===== src/rtl/isp_stream_tx.sv =====
// Frame-source transmitter: reads a raw Bayer frame from a synchronous frame memory in raster
// order and emits the tagged ISP input pixel stream with row/frame end flags and a done pulse.
module isp_stream_tx #(
    parameter int unsigned COLOR_DEPTH   = 8,
    parameter int unsigned COLOR_BIT_CNT = 2,
    parameter int unsigned MODE_BIT_CNT  = 4,
    parameter int unsigned DIM_W         = 11,
    parameter int unsigned ADDR_W        = 20
) (
    input  logic                     clk,
    input  logic                     rst_n,
    input  logic                     start,
    input  logic [DIM_W-1:0]         cfg_cols,
    input  logic [DIM_W-1:0]         cfg_rows,
    input  logic [1:0]               cfg_bayer,
    input  logic [ADDR_W-1:0]        cfg_base,
    input  logic [MODE_BIT_CNT-1:0]  cfg_mode,
    input  logic                     pause,
    output logic                     mem_rd_en,
    output logic [ADDR_W-1:0]        mem_addr,
    input  logic [COLOR_DEPTH-1:0]   mem_rd_data,
    output logic [COLOR_DEPTH-1:0]   pixel_out,
    output logic                     valid_out,
    output logic [COLOR_BIT_CNT-1:0] color_out,
    output logic                     last_col_out,
    output logic                     last_pic_out,
    output logic [MODE_BIT_CNT-1:0]  mode_out,
    output logic                     busy,
    output logic                     done
);

    localparam logic [COLOR_BIT_CNT-1:0] RED   = COLOR_BIT_CNT'(0);
    localparam logic [COLOR_BIT_CNT-1:0] GREEN = COLOR_BIT_CNT'(1);
    localparam logic [COLOR_BIT_CNT-1:0] BLUE  = COLOR_BIT_CNT'(2);
    localparam logic [COLOR_BIT_CNT-1:0] VOID  = COLOR_BIT_CNT'(3);

    typedef enum logic [1:0] {
        IDLE   = 2'd0,
        STREAM = 2'd1,
        DRAIN  = 2'd2,
        DONE   = 2'd3
    } state_e;

    state_e                    state_q, state_d;
    logic [DIM_W-1:0]          cols_q, cols_d;
    logic [DIM_W-1:0]          rows_q, rows_d;
    logic [DIM_W-1:0]          col_q, col_d;
    logic [DIM_W-1:0]          row_q, row_d;
    logic [1:0]                bayer_q, bayer_d;
    logic [MODE_BIT_CNT-1:0]   mode_q, mode_d;
    logic [ADDR_W-1:0]         addr_q, addr_d;
    logic                      zero_q, zero_d;

    logic                      tag_vld_q;
    logic [COLOR_BIT_CNT-1:0]  tag_color_q;
    logic                      tag_lc_q;
    logic                      tag_lp_q;

    logic [COLOR_DEPTH-1:0]    pixel_q;
    logic                      valid_q;
    logic [COLOR_BIT_CNT-1:0]  color_q;
    logic                      lc_q;
    logic                      lp_q;

    logic                      issue;
    logic                      last_col;
    logic                      last_row;
    logic                      row_ph;
    logic                      col_ph;
    logic [COLOR_BIT_CNT-1:0]  color_c;

    assign last_col = (col_q == cols_q - DIM_W'(1));
    assign last_row = (row_q == rows_q - DIM_W'(1));

    // Every CFA phase is RGGB with the row and/or column parity flipped.
    assign row_ph = row_q[0] ^ bayer_q[1];
    assign col_ph = col_q[0] ^ bayer_q[0];

    always_comb begin
        color_c = RED;
        if (row_ph != col_ph) begin
            color_c = GREEN;
        end else if (row_ph) begin
            color_c = BLUE;
        end
    end

    always_comb begin
        state_d = state_q;
        cols_d  = cols_q;
        rows_d  = rows_q;
        col_d   = col_q;
        row_d   = row_q;
        bayer_d = bayer_q;
        mode_d  = mode_q;
        addr_d  = addr_q;
        zero_d  = zero_q;
        issue   = 1'b0;
        case (state_q)
            IDLE: begin
                if (zero_q) begin
                    zero_d  = 1'b0;
                    state_d = DONE;
                end else if (start) begin
                    cols_d  = cfg_cols;
                    rows_d  = cfg_rows;
                    bayer_d = cfg_bayer;
                    mode_d  = cfg_mode;
                    col_d   = '0;
                    row_d   = '0;
                    addr_d  = cfg_base;
                    // An empty frame still spends one idle cycle before its done pulse.
                    if (cfg_cols == '0 || cfg_rows == '0) begin
                        zero_d = 1'b1;
                    end else begin
                        state_d = STREAM;
                    end
                end
            end
            STREAM: begin
                if (!pause) begin
                    issue  = 1'b1;
                    addr_d = addr_q + ADDR_W'(1);
                    if (last_col) begin
                        col_d = '0;
                        if (last_row) begin
                            state_d = DRAIN;
                        end else begin
                            row_d = row_q + DIM_W'(1);
                        end
                    end else begin
                        col_d = col_q + DIM_W'(1);
                    end
                end
            end
            DRAIN: begin
                if (!tag_vld_q) begin
                    state_d = DONE;
                end
            end
            DONE: begin
                state_d = IDLE;
            end
            default: begin
                state_d = IDLE;
            end
        endcase
    end

    always_ff @(posedge clk or negedge rst_n) begin
        if (!rst_n) begin
            state_q <= IDLE;
            cols_q  <= '0;
            rows_q  <= '0;
            col_q   <= '0;
            row_q   <= '0;
            bayer_q <= '0;
            mode_q  <= '0;
            addr_q  <= '0;
            zero_q  <= 1'b0;
        end else begin
            state_q <= state_d;
            cols_q  <= cols_d;
            rows_q  <= rows_d;
            col_q   <= col_d;
            row_q   <= row_d;
            bayer_q <= bayer_d;
            mode_q  <= mode_d;
            addr_q  <= addr_d;
            zero_q  <= zero_d;
        end
    end

    // Tag stage lines up with the memory's read data cycle.
    always_ff @(posedge clk or negedge rst_n) begin
        if (!rst_n) begin
            tag_vld_q   <= 1'b0;
            tag_color_q <= VOID;
            tag_lc_q    <= 1'b0;
            tag_lp_q    <= 1'b0;
        end else begin
            tag_vld_q <= issue;
            if (issue) begin
                tag_color_q <= color_c;
                tag_lc_q    <= last_col;
                tag_lp_q    <= last_col & last_row;
            end
        end
    end

    always_ff @(posedge clk or negedge rst_n) begin
        if (!rst_n) begin
            pixel_q <= '0;
            valid_q <= 1'b0;
            color_q <= VOID;
            lc_q    <= 1'b0;
            lp_q    <= 1'b0;
        end else begin
            valid_q <= tag_vld_q;
            color_q <= tag_vld_q ? tag_color_q : VOID;
            lc_q    <= tag_vld_q & tag_lc_q;
            lp_q    <= tag_vld_q & tag_lp_q;
            if (tag_vld_q) begin
                pixel_q <= mem_rd_data;
            end
        end
    end

    assign mem_rd_en    = issue;
    assign mem_addr     = addr_q;
    assign pixel_out    = pixel_q;
    assign valid_out    = valid_q;
    assign color_out    = color_q;
    assign last_col_out = lc_q;
    assign last_pic_out = lp_q;
    assign mode_out     = mode_q;
    assign busy         = (state_q == STREAM) || (state_q == DRAIN);
    assign done         = (state_q == DONE);

endmodule


===== config.mk =====
export PLATFORM = asap7
export DESIGN_NAME = isp_stream_tx
export DESIGN_NICKNAME = d
export VERILOG_FILES = /design/src/rtl/isp_stream_tx.sv
export SDC_FILE = /design/constraint.sdc
export NUM_CORES = 1
export LEC_CHECK = 0
export BUFFER_PORTS_ARGS = -buffer_cell BUFx2_ASAP7_75t_R
export CORE_MARGIN = 1
export CORE_UTILIZATION = 30
export CORNER = BC
export CTS_CLUSTER_SIZE = 25
export DETAILED_ROUTE_END_ITERATION = 8
export GPL_ROUTABILITY_DRIVEN = 0
export PLACE_DENSITY = 0.59
export SYNTH_ARGS = -nofsm -noshare
export SYNTH_HDL_FRONTEND = slang
export SYNTH_SLANG_ARGS = --single-unit

===== constraint.sdc =====
# times in ps, capacitances in fF
create_clock -name clk -period 360 [get_ports clk]
set_input_delay 54 -clock clk [delete_from_list [all_inputs] [get_ports clk]]
set_output_delay 54 -clock clk [all_outputs]
set_load 10 [all_outputs]

Word level (Yosys, flattened, before mapping)
Cells that the tools add are included.
Widths: inputs -> output; s select.
Storage, ports and cells
  flip-flop bits (word level): 91
  output and inout bits: 40
Operators by class
  reductions and logical operators: 10
  eq/ne operators: 15
  add/subtract/negate cells: 5
  bitwise logic cells: 6
  muxes and demuxes: 29
Operators by type and width (number)
  $mux 11: 7
  $mux 20: 3
  $pmux 11 s2: 2
  $pmux 20 s2: 1
  $add 11x1->11 const B: 2
  $eq 11x11->1: 2
  $logic_not 11->1: 2
  $sub 11x1->11 const B: 2
  $add 20x1->20 const B: 1
  $mux 2: 10
  $ne 2x2->1 const B: 7
  $reduce_and 6->1: 2
  $pmux 2 s4: 1
  $ne 3x3->1 const B: 2
  $mux 1: 5
  $eq 2x2->1 const B: 2
  $reduce_and 4->1: 1
  $and 1x1->1: 3
  $reduce_and 3->1: 1
  $eq 2x1->1 const B: 1
  $logic_not 2->1: 1
  $logic_or 1x1->1: 2
  $reduce_bool 2->1: 1
  $xor 1x1->1: 2
  other kinds (2): 2

Logic depth before layout (Yosys ltp)
Gate-level depths: netlist of run 1.
  depth after elaboration: 6
  gate-level depth with buffers: 11
  mapped depth without buffers: 8

Worst setup path after synthesis of run 1
No wires, ideal clock.
  path kind: flip-flop to flip-flop
  start point: reg cols_q[1]
  end point: reg row_q[2]
  library setup time: 14.8 ps
  path slack: 78.9 ps
  period minus slack after synthesis: 281.1 ps
  required time: 345.2 ps
  arrival time: 266.3 ps
  cell stages (with the launch flop): 11
  cells stage by stage: DFFASRHQNx1 > BUFx6f > AND4x2 > BUFx6f > NOR3x1 > OR4x1 > OR3x1 > OR4x2 > AND2x4 > AOI21x1 > AO221x2
Between the ends
  longest elaborated chain between the ends: 4
Ends and longest elaborated chain
  from (decl): line 45  | logic [DIM_W-1:0] cols_q, cols_d;
  from (signal assigned): line 163  | cols_q <= cols_d;
  $sub 11x1->11: line 72  | assign last_col = (col_q == cols_q - DIM_W'(1));
  $eq 11x11->1: line 72
  $ne 2x2->1 (no source line)
  $reduce_and 6->1 (no source line)
  to (signal assigned): line 166  | row_q <= row_d;
  to (decl): line 48  | logic [DIM_W-1:0] row_q, row_d;
Every way passes these cells.
A chain may end at the register's enable or synchronous reset.

Worst setup path after layout of run 1
  start point: reg state_q[1]
  end point: out mem_rd_en
Between the ends
  longest elaborated chain between the ends: 2
Ends and longest elaborated chain
  from (decl): line 44  | state_e state_q, state_d;
  from (signal assigned): line 162  | state_q <= state_d;
  $eq 2x1->1: line 99  | case (state_q)
  $mux 1: line 99
  to (decl): line 19  | output logic mem_rd_en,
Every way passes these cells.

==> results of run 1 <==
[cells by family after synthesis]
| group | after synthesis |
|---|---|
| other | 1 |
| DFF | 91 |
| xor gates and xnor gates | 34 |
| AOI/OAI and AO/OA | 164 |
| buffers and inverters | 99 |
| and+or+nand+nor | 192 |
[Yosys cell counts (5+ instances only)]
cell         instances  area [um2]
OAI21x1             24        2.80
INVx1               65        2.84
AND5x1               5       0.583
XOR2x2              18        2.89
AO21x1              69        6.04
AOI21x1              9        1.05
OR4x1               12        1.22
AOI22x1              7        1.02
AND4x1               7       0.714
AO221x1              5       0.729
NOR2x1              32        2.80
OA21x2              21        2.14
OA211x2              7       0.816
OR5x1                7       0.816
DFFASRHQNx1         91        34.5
AND2x2              27        2.36
XNOR2x2             16        2.57
OR3x1               28        2.45
AND3x1              29        2.54
AO32x1               7       0.816
NAND2x1             20        1.75
BUFx2               30        2.19
OR2x2               13        1.14
[final timing paths]
path | endpoint | cells past startpoint
max in group asynchronous | cols_q[3] | 2
max reg2reg | row_q[2] | 8
min | rows_q[10] | 2
max | mem_rd_en | 4
min in group asynchronous | pixel_out[7] | 1
min reg2reg | color_out[1] | 1
[through the flow]
step | utilization, % | power (mW) | worst slack [ps] | instance area (um2) | hold WS (ps)
finish | 36.1 | 1.34 | 47.6 | 96.0 | 14.1
global route | 36.1 | 1.39 | 32.3 | 96.0 | 10.7
CTS | 36.1 | 1.35 | 44.8 | 96.0 | 12.4
detailed placement | 35.4 | 1.13 | 57.9 | 94.2 | 37.6
global placement | 35.4 | 1.13 | 59.9 | 94.2 | 36.7
floorplan | - | 1.02 | 78.9 | 85.2 | 28.2
[layout make-up]
| type | instances | area (um2) |
|---|---|---|
| Inverter | 66 | 2.90 |
| Clock inverter | 5 | 0.671 |
| Clock buffer | 10 | 1.09 |
| Tie cell | 91 | 3.98 |
| Tap cell | 120 | 3.50 |
| Multi-Input combinational cell | 390 | 41.3 |
| Fill cell | 1334 | 170 |
| Sequential cell | 91 | 34.5 |
| Timing Repair Buffer | 109 | 8.09 |
[state kept, by name, indices dropped and copies added, names as in the netlist, 4 cells and up]
name	count
mode_out	4
rows_q	11
cols_q	11
pixel_out	8
col_q	11
row_q	11
mem_addr	20
[routing by layer]
metal	up-vias	share of wire, %	global-route usage (%)
M6	0	0	0
M1	2273	-	-
M4	37	9.8	2.24
M2	3352	46	16.8
M5	0	2.1	1.32
M3	328	42	10.2
M7	-	0	0
[power by group through the flow]
stage          combinational, mW  sequential, mW  clock, mW
2_1_floorplan              0.506           0.517          0
3_3_place_gp               0.584           0.542          0
3_5_place_dp               0.586           0.542          0
4_1_cts                    0.587           0.533      0.229
5_1_grt                    0.607           0.541      0.239
6_report                   0.584           0.534      0.223
[placed cells by master (no fill, tap or decap), types with 9 or more instances in the layout]
| master | n |
|---|---|
| BUFx4 | 9 |
| XOR2x2 | 18 |
| INVx1 | 65 |
| OR4x1 | 12 |
| NAND2x1 | 20 |
| OR2x2 | 13 |
| XNOR2x2 | 16 |
| DFFASRHQNx1 | 91 |
| AO21x1 | 69 |
| BUFx3 | 10 |
| BUFx2 | 99 |
| TIEHIx1 | 91 |
| OA21x2 | 21 |
| AOI21x1 | 9 |
| AND2x2 | 27 |
| NOR2x1 | 32 |
| AND3x1 | 29 |
| OR3x1 | 28 |
| OAI21x1 | 24 |
==> flow_metrics.tcl, run 1 <==
set metrics [dict create \
    yosys_most_used_dff "DFFASRHQNx1" \
    cpMostUsedCell "INVx1" \
    synth_cells 581 \
    wl_per_cell_um 1.98 \
    slew_headroom_pct 47.1 \
    setup_viol 0 \
    coreArea_um2 266 \
    n_antenna_cell 0 \
    fin_skew_ps 4.86 \
    drc 0 \
    critPathCaptureType "primary output" \
    synth_area_per_cell_um2 0.140 \
    p_switching_uw 573 \
    path_delay_family "buffers and inverters" \
    startpoint "state_q[1]" \
    cpMaxStageDelayCell "DFFASRHQNx1" \
    path_cells "INVx1 > OR3x1 > INVx1 > BUFx2" \
    rr_startpoint "cols_q[1]" \
    min_period_ps 312 \
    area_growth_pct 18.1 \
    first_iter_violations 130 \
    viasPerCell 6.79 \
    grt_use_total_pct 6.16 \
    r2r_slack_ps 52 \
    synthArstFlopShare_pct 100 \
    ctsResizeCount 0 \
    clk_latency_ps 51 \
    start_util_pct 30.6 \
    yosysWarnings 1 \
    htreeDepth 3 \
    combPwrFrac_pct 43.6 \
    m4_length_um 172 \
    power_density_nw_per_um2 14000 \
    worstHoldPathType "input port to register" \
    synth_fa_ha_area_share_pct 0 \
    num_vias 5990 \
    cp_slowest_stage_delay_ps 60 \
    crit_buf_inv 3 \
    worst_pin_slew_ps 169 \
    grt_max_degree 42 \
    io_pins 100 \
    p_sw_share_pct 42.8 \
    grt_remaining_overflow 0 \
    path_clk_slew_ps 24 \
    status "finished, final reports clean" \
    vdd_drop_max_v 0.00674 \
    dp.cells 867 \
    fin_nets 818 \
    cts_setup_buffers 0 \
    clkPwrFrac_pct 16.6 \
    min_from "cfg_rows[10]" \
    arrival_ps 258 \
    die_h_um 18.5 \
    intPower_uw 767 \
    period_share_pct 86.8 \
    ys_ff_latch 91 \
    synth-seq-area-share_pct 42.4 \
    cts-root-buf "BUFx4" \
    grt_pass1_wl_um 2750 \
    fin_tns_setup_ps 0 \
    fin_cells 882 \
    drive_above_1_share_pct 31.5 \
    wl_um 1750 \
    yosys.area_share.simple_pct 22.2 \
    rsz0062_at_grt "false" \
    wl_m2_um 809 \
    crit_type "register to primary output" \
    io_buffers 99 \
    finalHoldViolCount 0 \
    fp.dieW_um 18.5 \
    p_seq_share_pct 39.8 \
    synth_comb_area_leader "simple AND/OR/NAND/NOR gates" \
    first_pass_iters 4 \
    numCtsBuffers 9 \
    clock-sinks 91 \
    startpoint_type "register" \
    final_antenna_net_count 0 \
    hpwl_um 1310 \
    row_count 60 \
    wl_m3_um 727 \
    clock.fmax_mhz 3200 \
    dieArea_um2 341 \
    clk_path_buf_depth 2 \
    synth_compound_area_share_pct 21.8 \
    cts_tree "done" \
    cap_violations 0 \
    synth-xor-area-share_pct 6.71 \
    cts_hold_buf 0 \
    grt_pass1_vias 5273 \
    synth_area_um2 81.3 \
    slew_viol_final 0 \
    worstPathRequired_ps 306 \
    yosysUniqueCellTypes 39 \
    leakagePower_nw 48.4 \
    cp_max_fo 11 \
]
No activity file was read; power rests on OpenSTA's default activity.
==> run 2: changes to the inputs <==
Settings changed: HOLD_SLACK_MARGIN set to 15.0.
==> run 2 against run 1 <==
  * Worst hold slack improved by 3.1 ps
  * Design area rose by 2.4%
  * Via count rose by 1.2%
  * Clock skew is 0.051 ps higher
  * Fmax barely moved
  * Critical path type unchanged
  * Worst setup slack lost 0.14 ps
  * Global-route usage increased by 0.064 points
  * Wire length rose by 1.1%
  * Clock power is essentially flat
  * Combinational power up 1%
  * Die area unchanged
==> flow_metrics.tcl, run 2 (same netlist as run 1, synthesis figures left out) <==
set metrics [dict create \
    grt_use_total_pct 6.23 \
    slew_viol_final 0 \
    cap_violations 0 \
    worstHoldPathType "input port to register" \
    drive_above_1_share_pct 34.2 \
    numCtsBuffers 9 \
    grt_pass1_vias 5408 \
    coreArea_um2 266 \
    grt_remaining_overflow 0 \
    startpoint_type "register" \
    grt_pass1_wl_um 2790 \
    cpMaxStageDelayCell "DFFASRHQNx1" \
    most-common-layout-cells "BUFx2 (130), DFFASRHQNx1 (91), TIEHIx1 (91), AO21x1 (69), INVx1 (65)" \
    largest_reg_flops 20 \
    clk_latency_ps 51 \
    cts_setup_buffers 0 \
    cp_slowest_stage_delay_ps 60 \
    final_common_cell "BUFx2" \
    dieArea_um2 341 \
    leakagePower_nw 49.8 \
    n_antenna_cell 0 \
    path_cells "INVx1 > OR3x1 > INVx1 > BUFx2" \
    fin_ws_ps 47.4 \
    worst_pin_slew_ps 169 \
    hpwl_um 1310 \
    p_switching_uw 574 \
    clkPwrFrac_pct 16.5 \
    hold_ws_ps 17.2 \
    fin_tns_setup_ps 0 \
    io_buffers 99 \
    wl_m2_um 809 \
    fp.dieW_um 18.5 \
    period_share_pct 86.8 \
    viasPerCell 6.64 \
    fin_skew_ps 4.91 \
    first_pass_iters 4 \
    grt_max_degree 42 \
    vdd_drop_max_v 0.00679 \
    crit_type "register to primary output" \
    power_density_nw_per_um2 13700 \
    clock.fmax_mhz 3200 \
    row_count 60 \
    wl_per_cell_um 1.93 \
    m4_length_um 173 \
    cts_tree "done" \
    io_pins 100 \
    drc 0 \
    cts-root-buf "BUFx4" \
    p_seq_share_pct 39.6 \
    clk_path_buf_depth 2 \
    arrival_ps 259 \
    worstPathRequired_ps 306 \
    area_growth_pct 20.9 \
    fin_nets 849 \
    combPwrFrac_pct 43.9 \
    die_h_um 18.5 \
    start_util_pct 30.6 \
    finish.utilization_pct 37.0 \
    path_clk_slew_ps 21 \
    num_vias 6062 \
    finalHoldViolCount 0 \
    clock-sinks 91 \
    wl_um 1770 \
    status "finished, final reports clean" \
    p_sw_share_pct 42.6 \
    rsz0062_at_grt "false" \
    intPower_uw 773 \
    cpMostUsedCell "INVx1" \
    min_period_ps 313 \
    cp_max_fo 11 \
    pre_cts_ws_ps 57.9 \
    htreeDepth 3 \
    critPathCaptureType "primary output" \
    setup_viol 0 \
    slew_headroom_pct 47.1 \
    first_iter_violations 128 \
    wl_m3_um 745 \
    final_antenna_net_count 0 \
]
[run 2: cell types whose count changed in the layout (fill, tap and decap cells not counted)]
cell	before	now
BUFx2	99	130
[run 2: repair_timing]
action                                 CTS  global route
gates resized for setup                  0             0
setup endpoints to repair                0             0
endpoints found under the hold margin   27             4
hold buffers                            27             4
[run 2: cell type report]
type                       count  area, um2
inverter                      66       2.90
tie                           91       3.98
timing repair buffer         140       10.4
multi-input combinational    390       41.3
sequential                    91       34.5
clock buffer                  10       1.09
clock inverter                 5      0.671
tap                          120       3.50
fill                        1324        168
[run 2: stage by stage]
step	instance area (um2)	std cells	total power, mW
floorplan	85.2	671	1.02
global placement	94.2	867	1.13
detailed placement	94.2	867	1.13
CTS	98.0	909	1.36
global route	98.3	913	1.39
finish	98.3	913	1.35
[run 2: critical path, delay by kind of cell, from the launching register on]
family	cells	cell delay [ps]
buffers and inverters	3	99
flip-flops	1	60
AND/OR/NAND/NOR	1	49
[run 2: worst paths after layout]
check | from | to | slack (ps) | cells past startpoint
worst max-delay path | state_q[1] | mem_rd_en | 47 | 4
worst min-delay path | cfg_cols[10] | cols_q[10] | 17 | 2
worst max register to register | cols_q[1] | row_q[2] | 52 | 8
worst min register to register | tag_color_q[1] | color_out[1] | 35 | 1
max in group asynchronous | rst_n | cols_q[3] | 244 | 2
min in group asynchronous | rst_n | pixel_out[7] | 24 | 1
[run 2: power groups by stage]
| stage | Sequential (mW) | Clock [mW] | Combinational (mW) |
|---|---|---|---|
| finish | 0.534 | 0.222 | 0.591 |
| global placement | 0.542 | 0 | 0.584 |
| global route | 0.541 | 0.239 | 0.615 |
| floorplan | 0.517 | 0 | 0.506 |
| CTS | 0.533 | 0.229 | 0.593 |
| detailed placement | 0.542 | 0 | 0.586 |
[run 2: metal layers]
layer | vias up | track usage, % | part of all wire [%]
M1 | 2335 | - | -
M2 | 3379 | 17.0 | 46
M3 | 313 | 10.4 | 42
M4 | 35 | 2.14 | 9.8
M5 | 0 | 1.35 | 2.1
M6 | 0 | 0 | 0
M7 | - | 0 | 0
==> run 3: changes to the inputs <==
Settings changed: PLACE_DENSITY 0.59 to unset.
==> run 3 against run 2 <==
  * Design area grew 0.10%
  * Fmax shrank 2.2%
  * Clock power is 3% higher
  * First-iteration DRC count is 9.4% higher
  * Register-to-register slack hardly changed
  * Critical path depth is the same
  * Worst hold slack gained 5.0 ps
  * Largest cell class unchanged
  * Flip-flop and latch count did not move
  * Core utilization hardly changed
==> flow_metrics.tcl, run 3 (same netlist as run 1, synthesis figures left out) <==
set metrics [dict create \
    finish.utilization_pct 37.0 \
    first_pass_iters 4 \
    leakagePower_nw 50.0 \
    pre_cts_ws_ps 58.3 \
    wl_per_cell_um 1.97 \
    setup_viol 0 \
    finalHoldViolCount 0 \
    worst_pin_slew_ps 187 \
    status "finished, final reports clean" \
    clk_path_buf_depth 2 \
    most-common-layout-cells "BUFx2 (135), DFFASRHQNx1 (91), TIEHIx1 (91), AO21x1 (69), INVx1 (65)" \
    coreArea_um2 266 \
    worstPathRequired_ps 306 \
    clock.fmax_mhz 3130 \
    wl_m2_um 807 \
    period_share_pct 88.8 \
    ctsResizeCount 0 \
    cts-root-buf "BUFx4" \
    fin_ws_ps 40.4 \
    numCtsBuffers 9 \
    stdcell_area_um2 98.4 \
    crit_type "register to primary output" \
    grt_max_degree 47 \
    fp.dieW_um 18.5 \
    viasPerCell 6.68 \
    cp_slowest_stage_delay_ps 62 \
    clock-sinks 91 \
    fillers 1294 \
    regArea_um2 34.5 \
    fin_tns_setup_ps 0 \
    critPathCaptureType "primary output" \
    cts_tree "done" \
    multiInputGateArea_um2 41.3 \
    rsz0062_at_grt "false" \
    path_delay_family "buffers and inverters" \
    crit_buf_inv 3 \
    die_h_um 18.5 \
    path_clk_slew_ps 23 \
    final_antenna_net_count 0 \
    hpwl_um 1310 \
    start_util_pct 30.6 \
    cp_max_fo 11 \
    grt_pass1_vias 5537 \
    clk_latency_ps 51 \
    fin_nets 852 \
    dieArea_um2 341 \
    drc 0 \
    wl_m3_um 779 \
    dpl-instance-area_um2 94.2 \
    vdd_drop_max_v 0.00508 \
    io_buffers 99 \
    drive_above_1_share_pct 34.5 \
    grt_remaining_overflow 0 \
    cts_setup_buffers 0 \
    row_count 60 \
    grt_pass1_wl_um 2860 \
    cap_violations 0 \
    num_vias 6125 \
    io_pins 100 \
    first_iter_violations 140 \
    power_density_nw_per_um2 13800 \
    startpoint_type "register" \
    cpMaxStageDelayCell "DFFASRHQNx1" \
    final_common_cell "BUFx2" \
    min_period_ps 320 \
    path_cells "INVx1 > OR3x1 > INVx1 > BUFx2" \
    grt_use_total_pct 6.42 \
    htreeDepth 3 \
    area_growth_pct 21.0 \
    cpMostUsedCell "INVx1" \
    n_antenna_cell 0 \
    slew_headroom_pct 41.7 \
    top_layer "M6" \
    fin_skew_ps 4.66 \
    worstHoldPathType "input port to register" \
    m4_length_um 183 \
    cts_hold_buf 32 \
    largest_reg_flops 20 \
    wl_um 1810 \
    slew_viol_final 0 \
    arrival_ps 266 \
]
==> run 3: changes by cell type in the layout (fill, tap and decap cells not counted) <==
cell / change
BUFx2: +5
BUFx3: -2
INVx3: -1
INVx5: +1
BUFx6f: +1
INVx4: +1
CKINVDCx6p67: -1
==> run 3: worst reg2reg max path: stages, from the launching register on <==
cell and delay [ps]:
DFFASRHQNx1 61, AND4x2 48, NOR3x1 19, OR4x1 33
OR3x1 22, OR4x2 41, AND2x4 22, AOI21x1 24
AO221x2 26
==> run 3: path summary, 6_finish.rpt <==
kind	cells past startpoint	end	startpoint	slack [ps]
worst max-delay path	4	mem_rd_en	state_q[1]	40
min in group asynchronous	1	pixel_out[1]	rst_n	25
worst min register to register	1	color_out[1]	tag_color_q[1]	37
worst max register to register	8	row_q[6]	cols_q[1]	52
worst min-delay path	3	mode_out[3]	cfg_mode[3]	22
max in group asynchronous	2	cols_q[8]	rst_n	248
==> run 3: where the power goes <==
group | internal [mW] | leakage [nW] | switching [mW]
combinational | 0.263 | 38.2 | 0.331
sequential | 0.428 | 10.5 | 0.104
clock | 0.0854 | 1.21 | 0.143
==> run 3: final cells by class <==
cell class / instances / share of cell area (%)
clock buffer: 11 / 1.19
clock inverter: 5 / 0.445
inverter: 66 / 2.95
multi-input combinational: 390 / 42.0
sequential: 91 / 35.1
tap: 120 / 3.56
tie: 91 / 4.05
timing repair buffer: 143 / 10.8
==> run 3: metal layers <==
metal | global-route usage, % | vias up
M1 | - | 2342
M2 | 16.8 | 3397
M3 | 11.2 | 347
M4 | 2.56 | 37
M5 | 1.25 | 2
M6 | 0 | 0
M7 | 0 | -
==> run 3: stage by stage <==
stage               std cells  hold slack [ps]  power (mW)
global placement          866             36.9        1.13
global route              917             18.0        1.40
finish                    917             22.2        1.35
floorplan                 671             28.2        1.02
detailed placement        866             37.7        1.13
CTS                       914             15.4        1.36
